==> config.mk <==
export PLATFORM = ihp-sg13g2
export DESIGN_NAME = sle_cfg_loader
export DESIGN_NICKNAME = d
export VERILOG_FILES = /design/src/rtl/sle_cfg_pkg.sv /design/src/rtl/sle_cfg_shift.sv /design/src/rtl/sle_cfg_loader.sv
export SDC_FILE = /design/constraint.sdc
export NUM_CORES = 1
export LEC_CHECK = 0
export BUFFER_PORTS_ARGS = -buffer_cell sg13g2_buf_4
export CAP_MARGIN = 20
export CORE_MARGIN = 24
export CORE_UTILIZATION = 30
export CTS_CLUSTER_SIZE = 4
export DETAILED_ROUTE_END_ITERATION = 7
export HOLD_SLACK_MARGIN = 0.05
export PLACE_DENSITY = 0.5
export SYNTH_ARGS = -nofsm -noshare
export SYNTH_HDL_FRONTEND = slang
export SYNTH_SLANG_ARGS = --single-unit
==> constraint.sdc <==
create_clock -name CLK -period 1.2 [get_ports CLK]
set_input_delay 0.12 -clock CLK [delete_from_list [all_inputs] [get_ports CLK]]
set_output_delay 0.12 -clock CLK [all_outputs]
set_load 0.005 [all_outputs]
==> src/rtl/sle_cfg_pkg.sv <==
// ---------------------------------------------------------------------------
// sle_cfg_pkg
// Shared definitions for the SLE configuration loader:
//   - state_e      : FSM state encoding
//   - clog2        : ceiling log2, used to size the bit and timeout counters
// ---------------------------------------------------------------------------
package sle_cfg_pkg;

    typedef enum logic [2:0] {
        ST_IDLE   = 3'd0,
        ST_LOAD   = 3'd1,
        ST_COMMIT = 3'd2,
        ST_CLEAR  = 3'd3,
        ST_FINISH = 3'd4,
        ST_ABORT  = 3'd5
    } state_e;

    // Ceiling log2 of n (clog2(1) = 0), usable in constant expressions.
    function automatic int clog2(input int n);
        int r;
        r = 0;
        for (int i = 0; i < 31; i++) begin
            if ((32'sd1 <<< i) < n) begin
                r = i + 1;
            end else begin
                r = r;
            end
        end
        return r;
    endfunction

endpackage

==> src/rtl/sle_cfg_shift.sv <==
// ---------------------------------------------------------------------------
// sle_cfg_shift
// Shadow shift register and bit counter for the serial configuration word.
// Bits arrive LSB first; each accepted bit is written to shadow[bitcnt].
// Ports:
//   i_clk, i_rst : clock, asynchronous active-high reset
//   i_clear      : restart the bit counter (start of a new load)
//   i_shift      : accept i_sin this cycle
//   i_sin        : serial data bit
//   o_word       : shadow word including the bit accepted this cycle
//   o_last       : this cycle accepts bit WIDTH-1
// ---------------------------------------------------------------------------
module sle_cfg_shift
    import sle_cfg_pkg::*;
#(
    parameter int WIDTH = 8
) (
    input  logic             i_clk,
    input  logic             i_rst,
    input  logic             i_clear,
    input  logic             i_shift,
    input  logic             i_sin,
    output logic [WIDTH-1:0] o_word,
    output logic             o_last
);

    localparam int CNT_W = clog2(WIDTH) + 1;

    logic [WIDTH-1:0] r_shadow;
    logic [WIDTH-1:0] w_shadow_nxt;
    logic [CNT_W-1:0] r_cnt;

    // Next shadow value: the addressed bit takes i_sin when shifting.
    always_comb begin
        w_shadow_nxt = r_shadow;
        if (i_shift) begin
            for (int i = 0; i < WIDTH; i++) begin
                if (r_cnt == CNT_W'(i)) begin
                    w_shadow_nxt[i] = i_sin;
                end else begin
                    w_shadow_nxt[i] = r_shadow[i];
                end
            end
        end else begin
            w_shadow_nxt = r_shadow;
        end
    end

    // The top registers o_word into D on the same edge that accepts the last
    // bit, so it must see the word with that bit already merged in.
    assign o_word = w_shadow_nxt;
    assign o_last = i_shift && (r_cnt == CNT_W'(WIDTH - 1));

    // Shadow register and bit counter.
    always_ff @(posedge i_clk or posedge i_rst) begin
        if (i_rst) begin
            r_shadow <= {WIDTH{1'b0}};
            r_cnt    <= {CNT_W{1'b0}};
        end else begin
            r_shadow <= w_shadow_nxt;
            if (i_clear) begin
                r_cnt <= {CNT_W{1'b0}};
            end else if (i_shift) begin
                r_cnt <= r_cnt + CNT_W'(1);
            end else begin
                r_cnt <= r_cnt;
            end
        end
    end

endmodule

==> src/rtl/sle_cfg_loader.sv <==
// ---------------------------------------------------------------------------
// sle_cfg_loader
// Control stage for a bank of WIDTH SLE cells. Loads a serial word (or
// performs a clear) behind a START handshake, drives EN/SLn/SD/D for one
// commit cycle, then pulses DONE. A stalled stream aborts with ERR so the
// bank never sees a partial word.
// Ports:
//   CLK, RST          : clock, asynchronous active-high reset
//   START, CLR_REQ    : start request; CLR_REQ=1 selects a clear
//   SIN, SIN_VALID    : serial data (LSB first) and its qualifier
//   EN, SLn, SD, D    : bank controls (EN per cell, SLn active-low)
//   BUSY, DONE, ERR   : status; DONE/ERR are one-cycle pulses
// All outputs are registers that mirror a decode of the state register.
// ---------------------------------------------------------------------------
module sle_cfg_loader
    import sle_cfg_pkg::*;
#(
    parameter int   WIDTH   = 8,
    parameter int   TIMEOUT = 16,
    parameter logic CLR_VAL = 1'b0
) (
    input  logic             CLK,
    input  logic             RST,
    input  logic             START,
    input  logic             CLR_REQ,
    input  logic             SIN,
    input  logic             SIN_VALID,
    output logic [WIDTH-1:0] EN,
    output logic             SLn,
    output logic             SD,
    output logic [WIDTH-1:0] D,
    output logic             BUSY,
    output logic             DONE,
    output logic             ERR
);

    localparam int TO_W = clog2(TIMEOUT + 1);

    state_e           r_state;
    state_e           w_state_nxt;
    logic [TO_W-1:0]  r_to;
    logic             w_start_load;
    logic             w_shift;
    logic             w_last;
    logic             w_to_expire;
    logic [WIDTH-1:0] w_word;

    logic [WIDTH-1:0] r_en;
    logic             r_sln;
    logic             r_sd;
    logic [WIDTH-1:0] r_d;
    logic             r_busy;
    logic             r_done;
    logic             r_err;

    assign w_start_load = (r_state == ST_IDLE) && START && !CLR_REQ;
    assign w_shift      = (r_state == ST_LOAD) && SIN_VALID;
    // Abort on the TIMEOUT-th consecutive empty cycle; a valid bit wins.
    assign w_to_expire  = (r_state == ST_LOAD) && !SIN_VALID &&
                          (r_to == TO_W'(TIMEOUT - 1));

    sle_cfg_shift #(
        .WIDTH (WIDTH)
    ) u_shift (
        .i_clk   (CLK),
        .i_rst   (RST),
        .i_clear (w_start_load),
        .i_shift (w_shift),
        .i_sin   (SIN),
        .o_word  (w_word),
        .o_last  (w_last)
    );

    // Next-state logic.
    always_comb begin
        w_state_nxt = r_state;
        case (r_state)
            ST_IDLE: begin
                if (START) begin
                    w_state_nxt = CLR_REQ ? ST_CLEAR : ST_LOAD;
                end else begin
                    w_state_nxt = ST_IDLE;
                end
            end
            ST_LOAD: begin
                if (w_last) begin
                    w_state_nxt = ST_COMMIT;
                end else if (w_to_expire) begin
                    w_state_nxt = ST_ABORT;
                end else begin
                    w_state_nxt = ST_LOAD;
                end
            end
            ST_COMMIT: w_state_nxt = ST_FINISH;
            ST_CLEAR:  w_state_nxt = ST_FINISH;
            ST_FINISH: w_state_nxt = ST_IDLE;
            ST_ABORT:  w_state_nxt = ST_IDLE;
            default:   w_state_nxt = ST_IDLE;
        endcase
    end

    // State register.
    always_ff @(posedge CLK or posedge RST) begin
        if (RST) begin
            r_state <= ST_IDLE;
        end else begin
            r_state <= w_state_nxt;
        end
    end

    // Saturating stall counter; only meaningful in LOAD, zero elsewhere.
    always_ff @(posedge CLK or posedge RST) begin
        if (RST) begin
            r_to <= {TO_W{1'b0}};
        end else if (r_state != ST_LOAD) begin
            r_to <= {TO_W{1'b0}};
        end else if (SIN_VALID) begin
            r_to <= {TO_W{1'b0}};
        end else if (r_to != TO_W'(TIMEOUT)) begin
            r_to <= r_to + TO_W'(1);
        end else begin
            r_to <= r_to;
        end
    end

    // Output registers, loaded from the next state so they track r_state.
    always_ff @(posedge CLK or posedge RST) begin
        if (RST) begin
            r_en   <= {WIDTH{1'b0}};
            r_sln  <= 1'b1;
            r_sd   <= 1'b0;
            r_d    <= {WIDTH{1'b0}};
            r_busy <= 1'b0;
            r_done <= 1'b0;
            r_err  <= 1'b0;
        end else begin
            r_en   <= ((w_state_nxt == ST_COMMIT) || (w_state_nxt == ST_CLEAR)) ?
                      {WIDTH{1'b1}} : {WIDTH{1'b0}};
            r_sln  <= (w_state_nxt != ST_CLEAR);
            r_sd   <= (w_state_nxt == ST_CLEAR) ? CLR_VAL : 1'b0;
            r_d    <= (w_state_nxt == ST_COMMIT) ? w_word : r_d;
            r_busy <= (w_state_nxt == ST_LOAD) || (w_state_nxt == ST_COMMIT) ||
                      (w_state_nxt == ST_CLEAR);
            r_done <= (w_state_nxt == ST_FINISH);
            r_err  <= (w_state_nxt == ST_ABORT);
        end
    end

    assign EN   = r_en;
    assign SLn  = r_sln;
    assign SD   = r_sd;
    assign D    = r_d;
    assign BUSY = r_busy;
    assign DONE = r_done;
    assign ERR  = r_err;

endmodule
After elaboration in Yosys (flattened, before gate mapping)

Cells that the tools add are included.

Logic and storage cells: 67
Register bits: 40
Output and inout port bits: 21
Input port bits: 6

Add/subtract/negate cells: 2
Eq/ne operators: 19
Reduce and logical (&&, ||, !) cells: 16
Muxes and demuxes: 20

Operator list:

| kind                                                   | count |
|---|---|
| == test 4 x 3 -> 1 bit (second input constant)         | 4 |
| two-way mux 8 bit                                      | 2 |
| two-way mux 5 bit                                      | 3 |
| == test 3 x 2 -> 1 bit (second input constant)         | 4 |
| one-hot mux 3 bit (3 select lines)                     | 1 |
| == test 4 x 2 -> 1 bit (second input constant)         | 2 |
| two-way mux 1 bit                                      | 8 |
| two-way mux 4 bit                                      | 2 |
| == test 3 x 1 -> 1 bit (second input constant)         | 2 |
| == test 3 bit (second input constant)                  | 2 |
| logical AND 1 bit                                      | 6 |
| two-way mux 3 bit                                      | 2 |
| adder 5 x 1 -> 5 bit (second input constant)           | 1 |
| == test 5 x 4 -> 1 bit (second input constant)         | 1 |
| inequality test 5 bit (second input constant)          | 1 |
| adder 4 x 1 -> 4 bit (second input constant)           | 1 |
| == test 4 x 1 -> 1 bit (second input constant)         | 1 |
| zero test 4 bit                                        | 1 |
| two-way mux 2 bit                                      | 2 |
| zero test 3 bit                                        | 1 |
| logical OR 1 bit                                       | 3 |
| inequality test 3 x 1 -> 1 bit (second input constant) | 1 |
| inequality test 3 x 2 -> 1 bit (second input constant) | 1 |
| nonzero test 3 bit                                     | 1 |
| other kinds (3)                                        | 4 |

Logic depth before layout (Yosys ltp)

Gate-level depths: netlist of the first run.

Depth after elaboration: 9
Depth in mapped cells: 5

Modules after synthesis

From an unflattened synthesis of the first run, not the netlist that was laid out.

Cells, all modules: 121
Area, all modules: 2540.2 sq um

By module, submodules not included:

| module         | sequential area each (sq um) | times used | area each (sq um) | cells an instance |
|---|---|---|---|---|
| sle_cfg_loader | 979.8                        | 1          | 1578.5            | 78 |
| sle_cfg_shift  | 587.9                        | 1          | 961.6             | 43 |

Least setup slack after synthesis of the first run

Ideal clock, no wire load.

Path kind: register to register
Start: register u_shift.r_cnt[0]
End: register r_d[1], in the netlist D[1]
Setup slack: 0.208 ns
Stages on the path, launching flop included: 6
Clock period less this slack: 0.992 ns
Arrival: 0.874 ns
Buffers on the path: 1
Data required time: 1.082 ns
Cell sequence: dfrbpq_1 and3_1 nand3_1 or2_2 buf_8 mux2_1

Word-level cells in the longest chain between the ends: 5
Elaborated cells on any way between the ends: 8
Those cells by class: eq/ne (3); mux (4); reduce/logical (1)

Ends and longest elaborated chain:

| element                            | line                  | text |
|---|---|---|
| from (decl)                        | sle_cfg_shift.sv:31   | `logic [CNT_W-1:0] r_cnt;` |
| from (signal assigned)             | sle_cfg_shift.sv:58   | `r_cnt <= {CNT_W{1'b0}};` |
| from (signal assigned)             | sle_cfg_shift.sv:62   | `r_cnt <= {CNT_W{1'b0}};` |
| from (signal assigned)             | sle_cfg_shift.sv:64   | `r_cnt <= r_cnt + CNT_W'(1);` |
| == test 4 x 3 -> 1 bit             | sle_cfg_shift.sv:52   | `assign o_last = i_shift && (r_cnt == CNT_W'(WIDTH - 1));` |
| logical AND 1 bit                  | sle_cfg_shift.sv:52   |  |
| two-way mux 3 bit                  | sle_cfg_loader.sv:86  | `if (w_last) begin` |
| one-hot mux 3 bit (3 select lines) | sle_cfg_loader.sv:77  | `case (r_state)` |
| == test 3 x 2 -> 1 bit             | sle_cfg_loader.sv:141 | `r_d <= (w_state_nxt == ST_COMMIT) ? w_word : r_d;` |
| to (signal assigned)               | sle_cfg_loader.sv:132 | `r_d <= {WIDTH{1'b0}};` |
| to (signal assigned)               | sle_cfg_loader.sv:141 |  |
| to (decl)                          | sle_cfg_loader.sv:51  | `logic [WIDTH-1:0] r_d;` |

Parallel ways exist; a longest one is shown, timed or not.
A chain may end at the register's enable or synchronous reset.

Worst setup path after layout of the first run

Same ends and word-level chain as after synthesis.

==> key figures, run 1 <==
Status
  • Outcome: finished, final reports clean

Route
  • Post-route ant nets: 0
  • Metal4 WL: 13 µm
  • Initial drt markers: 38
  • Drt total wl: 3870 µm
  • Initial DRT Pass Iterations: 4
  • Via count: 851
  • WL/cell: 25.5 µm
  • Metal2 wire length: 2110 µm
  • # DRC: 0
  • Vias per inst: 5.60
  • Top Metal Used: Metal4
  • Metal3 wire len: 1750 µm

Timing
  • Final setup margin: 130 ps
  • Least-Margin Pin Slew: 215 ps
  • Final setup viols: 0
  • RSZ-0062 raised after global routing: false
  • Final worst-path cycle share: 0.891
  • Max-slew violation count: 0
  • Crit path time final: 1070 ps
  • Max Clock Freq: 0.935 GHz
  • Hold Vio Cnt, Final: 0
  • Relative slew slack: 0.914
  • Final Skew: 4.51 ps
  • Setup TNS: 0 ps
  • Max-fanout violation count: 0

Global route
  • Global-route wire length before repair: 6180 µm
  • Largest net degree at the start of global routing: 9
  • Number of global-route vias before repair: 940
  • GR Overflow Total: 0
  • Antenna violations before repair: 0
  • Total global-route track usage: 0.0310

CTS
  • Clock-pin slew on the worst setup and hold paths: 40 ps
  • Clock buffer depth: 2
  • Clk sinks: 31
  • Worst-Skew Late Latency: 220 ps
  • CTS buffer count: 9
  • TritonCTS clock tree: done
  • Clock root buffer: buf_4
  • Post-CTS setup buffers: 0
  • Cts repair resizes: 0
  • Hold buffer count at CTS: 0
  • H-tree depth: 3

Synthesis
  • Mapped Cells: 119
  • Synth cell types: 25
  • Synthesized area: 2460 µm²
  • Post-synthesis sequential area ratio: 0.618
  • Synthesis warning total: 1
  • Synthesis-stage register bit count: 31
  • Syn Nets: 125
  • Avg Inst Size Synth: 20.7 µm²

Critical path
  • Crit end category: flip-flop
  • Worst-path fanout max: 6
  • CP arrival: 1170 ps
  • Kind of critical path: reg2reg
  • Worst Path Required: 1300 ps
  • Critical path launch point type: flip-flop

Final layout
  • Synthesis-to-layout area growth: 19.0%
  • Commonest non-fill, non-tap cell in the layout: buf_4
  • Nets: 159
  • Most frequent cells in the layout: buf_4, dfrbpq_1, mux2_1, nor2_1
  • Final Util: 0.373
  • Diodes inserted: 0
  • Share of layout cells above drive strength 1: 0.257
  • Filler Cell Count: 498

Floorplanning
  • Starting Density: 0.313
  • # IOs: 27
  • Full die area: 19,200 µm²
  • Die height: 139 µm
  • Core area: 7850 µm²
  • Tapcells inserted: 0
  • Die W: 139 µm
  • Cell Rows: 23

Pwr
  • Peak supply drop: 4180 µV
  • P_leak: 324 nW
  • PwrDens: 1110 nW/µm²
  • Total power: 3.25 mW

Hold path
  • Hold Crit Class: in2reg

Placement
  • RePlAce Congestion: 0.520
  • Post-DP HPWL: 3130 µm
  • Pre-CTS setup slack: 134 ps
  • PortBufs: 25

Job
  • Maxcap violations: 0
routing by layer:
| layer | vias to the layer above | track usage |
|---|---|---|
| Metal5 | - | 0 |
| Metal3 | 4 | 0.0493 |
| Metal1 | 477 | - |
| Metal2 | 370 | 0.0780 |
| Metal4 | 0 | 0 |
cells by family (layout without fill, tap and decap cells):
kind of cell              Yosys count  after routing  synth area share
and+or+nand+nor                    43             43             0.152
DFF                                31             31             0.618
buffers and inverters              17             50            0.0554
muxes                              15             15             0.112
xor gates and xnor gates            7              7            0.0413
AOI/OAI and AO/OA                   5              5            0.0185
other                               1              1           0.00295
flip-flops by register name, indices dropped and copies added, names as in the netlist, 2 cells and up:
register and flops:
u_shift.r_shadow 7, u_shift.r_cnt 4, r_state 2, D 8
r_to 5
where the power goes:
group	switching [mW]	internal [mW]	total (mW)
Clock	0.226	0.276	0.502
Combinational	0.253	0.429	0.682
Sequential	0.166	1.90	2.06
Total	0.645	2.60	3.25
cell usage after synthesis:
library cell / instances / area [µm²]
buf_1: 9 / 65.3
nand2b_1: 2 / 18.1
nand2_1: 8 / 58.1
nor3_1: 7 / 63.5
nand4_1: 1 / 10.9
xnor2_1: 2 / 29.0
tielo: 1 / 7.26
o21ai_1: 2 / 18.1
and3_1: 1 / 12.7
nor2_2: 1 / 10.9
mux2_1: 13 / 236
nor2b_1: 4 / 36.3
nor4_1: 3 / 32.7
buf_8: 1 / 23.6
inv_1: 6 / 32.7
mux2_2: 2 / 39.9
and2_1: 1 / 9.07
nand3_1: 3 / 27.2
buf_4: 1 / 14.5
nor2_1: 9 / 65.3
dfrbpq_1: 31 / 1520
a21oi_1: 3 / 27.2
or2_2: 1 / 10.9
xor2_1: 5 / 72.6
or2_1: 2 / 18.1
worst max-delay path, stage by stage, from the launching register on:
cell      delay, ps
dfrbpq_1        220
and3_1          170
nand3_1         110
or2_2           210
buf_4           120
mux2_1          130
final cells by class:
cell class	instances	area (µm²)	area share
Inverter	6	32.7	0.0112
Clock inverter	1	5.44	0.00186
Tie cell	1	7.26	0.00248
Timing Repair Buffer	34	435	0.149
Clock buffer	9	131	0.0446
Multi-Input combinational cell	70	797	0.272
Sequential cell	31	1520	0.519
per-stage QoR:
step           instances  hold slack (ps)  cell area (µm²)
2_1_floorplan        119              212             2460
3_3_place_gp         142              277             2790
3_5_place_dp         142              278             2790
4_1_cts              152             61.4             2930
5_1_grt              152             64.7             2930
6_report             152             70.2             2930
path summary, 6_finish.rpt:
check                           cells past startpoint                         start  slack (ps)                            end
worst max-delay path                                5  u_shift.r_cnt[0]$_DFFE_PP0P_         130               D[1]$_DFFE_PP0P_
min in group asynchronous                           2                           RST         220   u_shift.r_cnt[3]$_DFFE_PP0P_
worst min register to register                      1          r_state[2]$_DFF_PP0_         290                 DONE$_DFF_PP0_
worst min-delay path                                3                       CLR_REQ          70                  SLn$_DFF_PP1_
worst max register to register                      5  u_shift.r_cnt[0]$_DFFE_PP0P_         130               D[1]$_DFFE_PP0P_
max in group asynchronous                           3                           RST         690  u_shift.r_shadow[6]$_DFF_PP0_
(Power assumes the default switching activity.)
==> run 2, diff against run 1 <==
- CORE_UTILIZATION: 30 -> 35
- PLACE_DENSITY: 0.5 -> 0.57
==> run 2 against run 1 <==
Sequential share of layout area unchanged. Global-route usage grew 0.34 points. Combinational power is 1% higher. Register-to-register slack got worse by 40 ps. Sequential power barely moved. Largest power group unchanged. Die area shrank 9.5%. Sequential cell count is the same. Non-clock buffer count grew 1. Highest routed layer unchanged. Cell area is the same. Via count up 4.8%.
==> key figures, run 2 (synthesized netlist as in run 1, its figures left out) <==
Route
  • Vias per inst: 5.83 (was 5.60)
  • Metal4 WL: 65 µm (was 13 µm)
  • Via count: 892 (was 851)
  • # DRC: 0 (unchanged)
  • Post-route ant nets: 0 (unchanged)
  • Metal2 wire length: 2410 µm (was 2110 µm)
  • WL/cell: 25.7 µm (was 25.5 µm)
  • Initial drt markers: 48 (was 38)
  • Metal3 wire len: 1460 µm (was 1750 µm)
  • Drt total wl: 3930 µm (was 3870 µm)
  • Initial DRT Pass Iterations: 4 (unchanged)

Timing
  • Setup TNS: 0 ps (unchanged)
  • Final setup margin: 89.8 ps (was 130 ps)
  • Crit path time final: 1110 ps (was 1070 ps)
  • Max-slew violation count: 0 (unchanged)
  • Least-Margin Pin Slew: 219 ps (was 215 ps)
  • Final Skew: 3.22 ps (was 4.51 ps)
  • Hold Vio Cnt, Final: 0 (unchanged)
  • RSZ-0062 raised after global routing: false (unchanged)
  • Max-fanout violation count: 0 (unchanged)
  • Relative slew slack: 0.912 (was 0.914)
  • Final worst-path cycle share: 0.925 (was 0.891)
  • Max Clock Freq: 0.901 GHz (was 0.935 GHz)
  • Final setup viols: 0 (unchanged)

Hold path
  • Hold Crit Class: in2reg (unchanged)
  • Worst Hold End: SLn$_DFF_PP1_ (unchanged)
  • Hold depth: 3 (unchanged)
  • Worst min-delay path startpoint: CLR_REQ (unchanged)

Floorplanning
  • # IOs: 27 (unchanged)
  • Starting Density: 0.371 (was 0.313)
  • Tapcells inserted: 0 (unchanged)
  • Die height: 132 µm (was 139 µm)
  • Cell Rows: 21 (was 23)
  • Die W: 132 µm (was 139 µm)
  • Full die area: 17,400 µm² (was 19,200 µm²)
  • Core area: 6630 µm² (was 7850 µm²)

Pwr
  • Clock Power Share: 0.155 (was 0.154)
  • PwrDens: 1110 nW/µm² (about the same)
  • Sw frac: 0.202 (was 0.199)
  • Peak supply drop: 4620 µV (was 4180 µV)
  • Sequential Power Share: 0.633 (was 0.636)
  • Comb pwr share: 0.212 (was 0.210)
  • Sw Pwr: 0.658 mW (was 0.645 mW)
  • Internal power: 2.60 mW (about the same)
  • P_leak: 248 nW (was 324 nW)

Global route
  • Global-route wire length before repair: 6250 µm (was 6180 µm)
  • GR Overflow Total: 0 (unchanged)
  • Number of global-route vias before repair: 947 (was 940)
  • Antenna violations before repair: 0 (unchanged)
  • Total global-route track usage: 0.0344 (was 0.0310)
  • Largest net degree at the start of global routing: 9 (unchanged)

Final layout
  • Most frequent cells in the layout: buf_4, dfrbpq_1, mux2_1, buf_1, nor2_1 (was buf_4, dfrbpq_1, mux2_1, nor2_1)
  • Share of layout cells above drive strength 1: 0.248 (was 0.257)
  • Commonest non-fill, non-tap cell in the layout: buf_4 (unchanged)
  • Max FFs per register: 8 (unchanged)
  • Final Cell Area: 2930 µm² (unchanged)
  • Finished Layout Cells: 153 (was 152)
  • Synthesis-to-layout area growth: 19.0% (unchanged)
  • Nets: 160 (was 159)
  • Diodes inserted: 0 (unchanged)

Placement
  • Inst Count DP: 141 (was 142)
  • Post-DP HPWL: 3070 µm (was 3130 µm)
  • PortBufs: 25 (unchanged)
  • RePlAce Congestion: 0.465 (was 0.520)
  • Pre-CTS setup slack: 63.9 ps (was 134 ps)
  • Placed instance area: 2780 µm² (was 2790 µm²)

CTS
  • Hold buffer count at CTS: 0 (unchanged)
  • Post-CTS setup buffers: 0 (unchanged)
  • Clock root buffer: buf_4 (unchanged)
  • Clock-pin slew on the worst setup and hold paths: 40 ps (about the same)
  • Clock buffer depth: 2 (unchanged)
  • Clk sinks: 31 (unchanged)
  • Worst-Skew Late Latency: 220 ps (about the same)
  • H-tree depth: 3 (unchanged)
  • CTS buffer count: 9 (unchanged)
  • Cts repair resizes: 0 (unchanged)
  • TritonCTS clock tree: done (unchanged)

Critical path
  • R2R cell count: 5 (unchanged)
  • Worst Path Required: 1300 ps (about the same)
  • Worst-path fanout max: 5 (was 6)
  • R2R Path Start: u_shift.r_cnt[0]$_DFFE_PP0P_ (unchanged)
  • CP arrival: 1210 ps (was 1170 ps)
  • Kind of critical path: reg2reg (unchanged)
  • Crit end category: flip-flop (unchanged)
  • Crit Reg-Reg Endpoint: D[3]$_DFFE_PP0P_ (was D[1]$_DFFE_PP0P_)
  • Critical path launch point type: flip-flop (unchanged)
  • Internal reg-to-reg setup slack: 90 ps (was 130 ps)

Job
  • Maxcap violations: 0 (unchanged)

Status
  • Outcome: finished, final reports clean (unchanged)
-- run 2: worst max-delay path, stage by stage, from the launching register on --
cell and delay [ps]:
dfrbpq_1 220, and3_1 170, nand3_1 120, or2_2 180, buf_1 130, mux2_1 160
-- run 2: worst max path at each step --
stage,to,start,cells after the start
3_5_place_dp,D[3]$_DFFE_PP0P_,u_shift.r_cnt[0]$_DFFE_PP0P_,5
4_1_cts,D[3]$_DFFE_PP0P_,u_shift.r_cnt[0]$_DFFE_PP0P_,5
5_1_grt,D[3]$_DFFE_PP0P_,u_shift.r_cnt[0]$_DFFE_PP0P_,5
2_1_floorplan,D[1]$_DFFE_PP0P_,u_shift.r_cnt[0]$_DFFE_PP0P_,5
3_3_place_gp,D[3]$_DFFE_PP0P_,u_shift.r_cnt[0]$_DFFE_PP0P_,5
6_report,D[3]$_DFFE_PP0P_,u_shift.r_cnt[0]$_DFFE_PP0P_,5
-- run 2: layout make-up --
type	count	area [µm²]
Sequential cell	31	1520
Tie cell	1	7.26
Inverter	6	32.7
Timing Repair Buffer	35	435
Clock buffer	9	131
Multi-Input combinational cell	70	797
Fill cell	403	3700
Clock inverter	1	5.44
-- run 2: per-stage QoR --
| stage | util | hold WS, ps | total power, mW |
|---|---|---|---|
| floorplan | - | 212 | 2.44 |
| global placement | 0.419 | 279 | 2.77 |
| detailed placement | 0.419 | 282 | 2.79 |
| CTS | 0.439 | 60.6 | 3.30 |
| global route | 0.441 | 55.9 | 3.44 |
| finish | 0.441 | 66.7 | 3.26 |
-- run 2: power groups by stage --
| stage | registers (mW) | clock network [mW] | logic, mW |
|---|---|---|---|
| after floorplan | 2.04 | 0 | 0.400 |
| final | 2.07 | 0.506 | 0.691 |
| after CTS | 2.07 | 0.520 | 0.709 |
| after detailed placement | 2.09 | 0 | 0.703 |
| after global routing | 2.11 | 0.561 | 0.776 |
| after global placement | 2.08 | 0 | 0.694 |
-- run 2: metal layers --
layer   GRT usage  part of all wire  vias to the layer above
Metal5          0                 0                        -
Metal4          0             0.017                        0
Metal3     0.0444              0.37                       16
Metal2     0.0997              0.61                      398
Metal1          -                 -                      478
==> run 3, diff against run 2 <==
- CORE_UTILIZATION: 35 -> 34
- PLACE_DENSITY: 0.57 -> 0.55
==> run 3 against run 2 <==
Sequential power barely moved. Clock power hardly changed. Register-to-register slack hardly changed. Sequential share of layout area grew 0.13 points. Non-clock buffer count decreased by 2. Sequential cell count unchanged. Setup slack better by 11 ps. Cell count shrank 1.3%. Critical endpoint is now D[2]$_DFFE_PP0P_. Largest power group unchanged.
==> key figures, run 3 (synthesized netlist as in run 1, its figures left out) <==
CTS
  • Clock buffer depth: 2 (unchanged)
  • Worst-Skew Late Latency: 220 ps (about the same)
  • TritonCTS clock tree: done (unchanged)
  • Clock-pin slew on the worst setup and hold paths: 40 ps (about the same)
  • Clk sinks: 31 (unchanged)
  • H-tree depth: 3 (unchanged)
  • CTS buffer count: 9 (unchanged)
  • Clock root buffer: buf_4 (unchanged)
  • Post-CTS setup buffers: 0 (unchanged)
  • Cts repair resizes: 0 (unchanged)
  • Hold buffer count at CTS: 0 (unchanged)

Critical path
  • Critical path depth in cells: 5 (unchanged)
  • CP Cell Sequence: and3_1 -> nand3_1 -> or2_2 -> buf_4 -> mux2_1 (was and3_1 -> nand3_1 -> or2_2 -> buf_1 -> mux2_1)
  • Slowest-stage cell, CP: dfrbpq_1 (unchanged)
  • Critical path launch point type: flip-flop (unchanged)
  • Worst Path Required: 1300 ps (about the same)
  • Internal reg-to-reg setup slack: 100 ps (was 90 ps)
  • Worst-path fanout max: 7 (was 5)
  • Kind of critical path: reg2reg (unchanged)
  • CP arrival: 1200 ps (was 1210 ps)
  • R2R cell count: 5 (unchanged)
  • CP top delay family: simple AND/OR/NAND/NOR gates (unchanged)
  • R2R Path Start: u_shift.r_cnt[0]$_DFFE_PP0P_ (unchanged)
  • Critical Path Max Stage Delay: 230 ps (was 220 ps)
  • Buf/Inv on CP: 1 (unchanged)
  • Crit Reg-Reg Endpoint: D[2]$_DFFE_PP0P_ (was D[3]$_DFFE_PP0P_)
  • Crit end category: flip-flop (unchanged)

Route
  • Metal4 WL: 17 µm (was 65 µm)
  • Vias per inst: 5.88 (was 5.83)
  • Metal3 wire len: 1670 µm (was 1460 µm)
  • Via count: 888 (was 892)
  • Metal2 wire length: 2110 µm (was 2410 µm)
  • Initial drt markers: 30 (was 48)
  • # DRC: 0 (unchanged)
  • Initial DRT Pass Iterations: 4 (unchanged)
  • Drt total wl: 3790 µm (was 3930 µm)
  • WL/cell: 25.1 µm (was 25.7 µm)
  • Post-route ant nets: 0 (unchanged)

Hold path
  • Worst min-delay path startpoint: CLR_REQ (unchanged)
  • Worst Hold End: SLn$_DFF_PP1_ (unchanged)
  • Hold depth: 3 (unchanged)
  • Hold Crit Class: in2reg (unchanged)

Timing
  • Setup TNS: 0 ps (unchanged)
  • Least-Margin Pin Slew: 225 ps (was 219 ps)
  • Final Skew: 3.36 ps (was 3.22 ps)
  • Hold Vio Cnt, Final: 0 (unchanged)
  • Max-slew violation count: 0 (unchanged)
  • Final worst-path cycle share: 0.916 (was 0.925)
  • Final setup margin: 101 ps (was 89.8 ps)
  • Relative slew slack: 0.910 (was 0.912)
  • Max Clock Freq: 0.910 GHz (was 0.901 GHz)
  • Max-fanout violation count: 0 (unchanged)
  • Final setup viols: 0 (unchanged)
  • Crit path time final: 1100 ps (was 1110 ps)
  • RSZ-0062 raised after global routing: false (unchanged)

Final layout
  • Final Cell Area: 2920 µm² (was 2930 µm²)
  • Nets: 158 (was 160)
  • Diodes inserted: 0 (unchanged)
  • Synthesis-to-layout area growth: 18.7% (was 19.0%)
  • Most frequent cells in the layout: buf_4, dfrbpq_1, mux2_1, nor2_1, nand2_1 (was buf_4, dfrbpq_1, mux2_1, buf_1, nor2_1)
  • Max FFs per register: 8 (unchanged)
  • Share of layout cells above drive strength 1: 0.258 (was 0.248)
  • Commonest non-fill, non-tap cell in the layout: buf_4 (unchanged)

Placement
  • Pre-CTS setup slack: 119 ps (was 63.9 ps)
  • PortBufs: 25 (unchanged)
  • Placed instance area: 2780 µm² (about the same)
  • RePlAce Congestion: 0.519 (was 0.465)
  • Post-DP HPWL: 2980 µm (was 3070 µm)

Global route
  • Total global-route track usage: 0.0335 (was 0.0344)
  • Antenna violations before repair: 0 (unchanged)
  • Largest net degree at the start of global routing: 9 (unchanged)
  • GR Overflow Total: 0 (unchanged)
  • Number of global-route vias before repair: 1,000 (was 947)
  • Global-route wire length before repair: 6180 µm (was 6250 µm)

Floorplanning
  • Core area: 6740 µm² (was 6630 µm²)
  • Tapcells inserted: 0 (unchanged)
  • Full die area: 17,700 µm² (was 17,400 µm²)
  • Die W: 133 µm (was 132 µm)
  • Die height: 133 µm (was 132 µm)
  • # IOs: 27 (unchanged)
  • Cell Rows: 21 (unchanged)
  • Starting Density: 0.365 (was 0.371)

Pwr
  • P_leak: 255 nW (was 248 nW)
  • PwrDens: 1110 nW/µm² (about the same)
  • Peak supply drop: 5620 µV (was 4620 µV)

Status
  • Outcome: finished, final reports clean (unchanged)

Job
  • Maxcap violations: 0 (unchanged)
-- run 3: changes by cell type in the layout (fill, tap and decap cells not counted), sizes merged --
cell / previous run / this run
buf: 44 / 42
-- run 3: worst max path at each step --
stage	from	endpoint	slack, ps
floorplan	u_shift.r_cnt[0]$_DFFE_PP0P_	D[1]$_DFFE_PP0P_	210
global placement	u_shift.r_cnt[0]$_DFFE_PP0P_	D[1]$_DFFE_PP0P_	170
detailed placement	u_shift.r_cnt[0]$_DFFE_PP0P_	D[1]$_DFFE_PP0P_	120
CTS	u_shift.r_cnt[0]$_DFFE_PP0P_	D[1]$_DFFE_PP0P_	100
global route	u_shift.r_cnt[0]$_DFFE_PP0P_	D[2]$_DFFE_PP0P_	40
finish	u_shift.r_cnt[0]$_DFFE_PP0P_	D[2]$_DFFE_PP0P_	100
-- run 3: final cells by class --
type                    count  area, µm²
tie cells                   1       7.26
fillers                   416       3820
clock inverters             1       5.44
clock buffers               9        131
inverters                   6       32.7
flip-flops and latches     31       1520
repair buffers             33        428
multi-input cells          70        797
-- run 3: worst register-to-register path: stages (launching register included) --
cell and delay [ps]:
dfrbpq_1 230, and3_1 170, nand3_1 110, or2_2 220, buf_4 120, mux2_1 130
-- run 3: per-layer routing --
metal,up-vias,part of all wire,track usage
Metal5,-,0,0
Metal2,401,0.56,0.0856
Metal4,0,0.0045,0
Metal3,8,0.44,0.0522
Metal1,479,-,-
-- run 3: where the power goes --
part           switching, mW  internal, mW
Combinational          0.252         0.429
Clock                  0.232         0.276
Sequential             0.168          1.90
Total                  0.653          2.60
-- run 3: metrics by stage --
stage                     hold WS, ps  total power, mW  utilization  std cells
after CTS                        57.6             3.29        0.433        151
after global placement            277             2.77        0.413        141
after global routing             70.2             3.44        0.433        151
after floorplan                   212             2.44            -        119
final                            64.9             3.25        0.433        151
after detailed placement          286             2.78        0.413        141
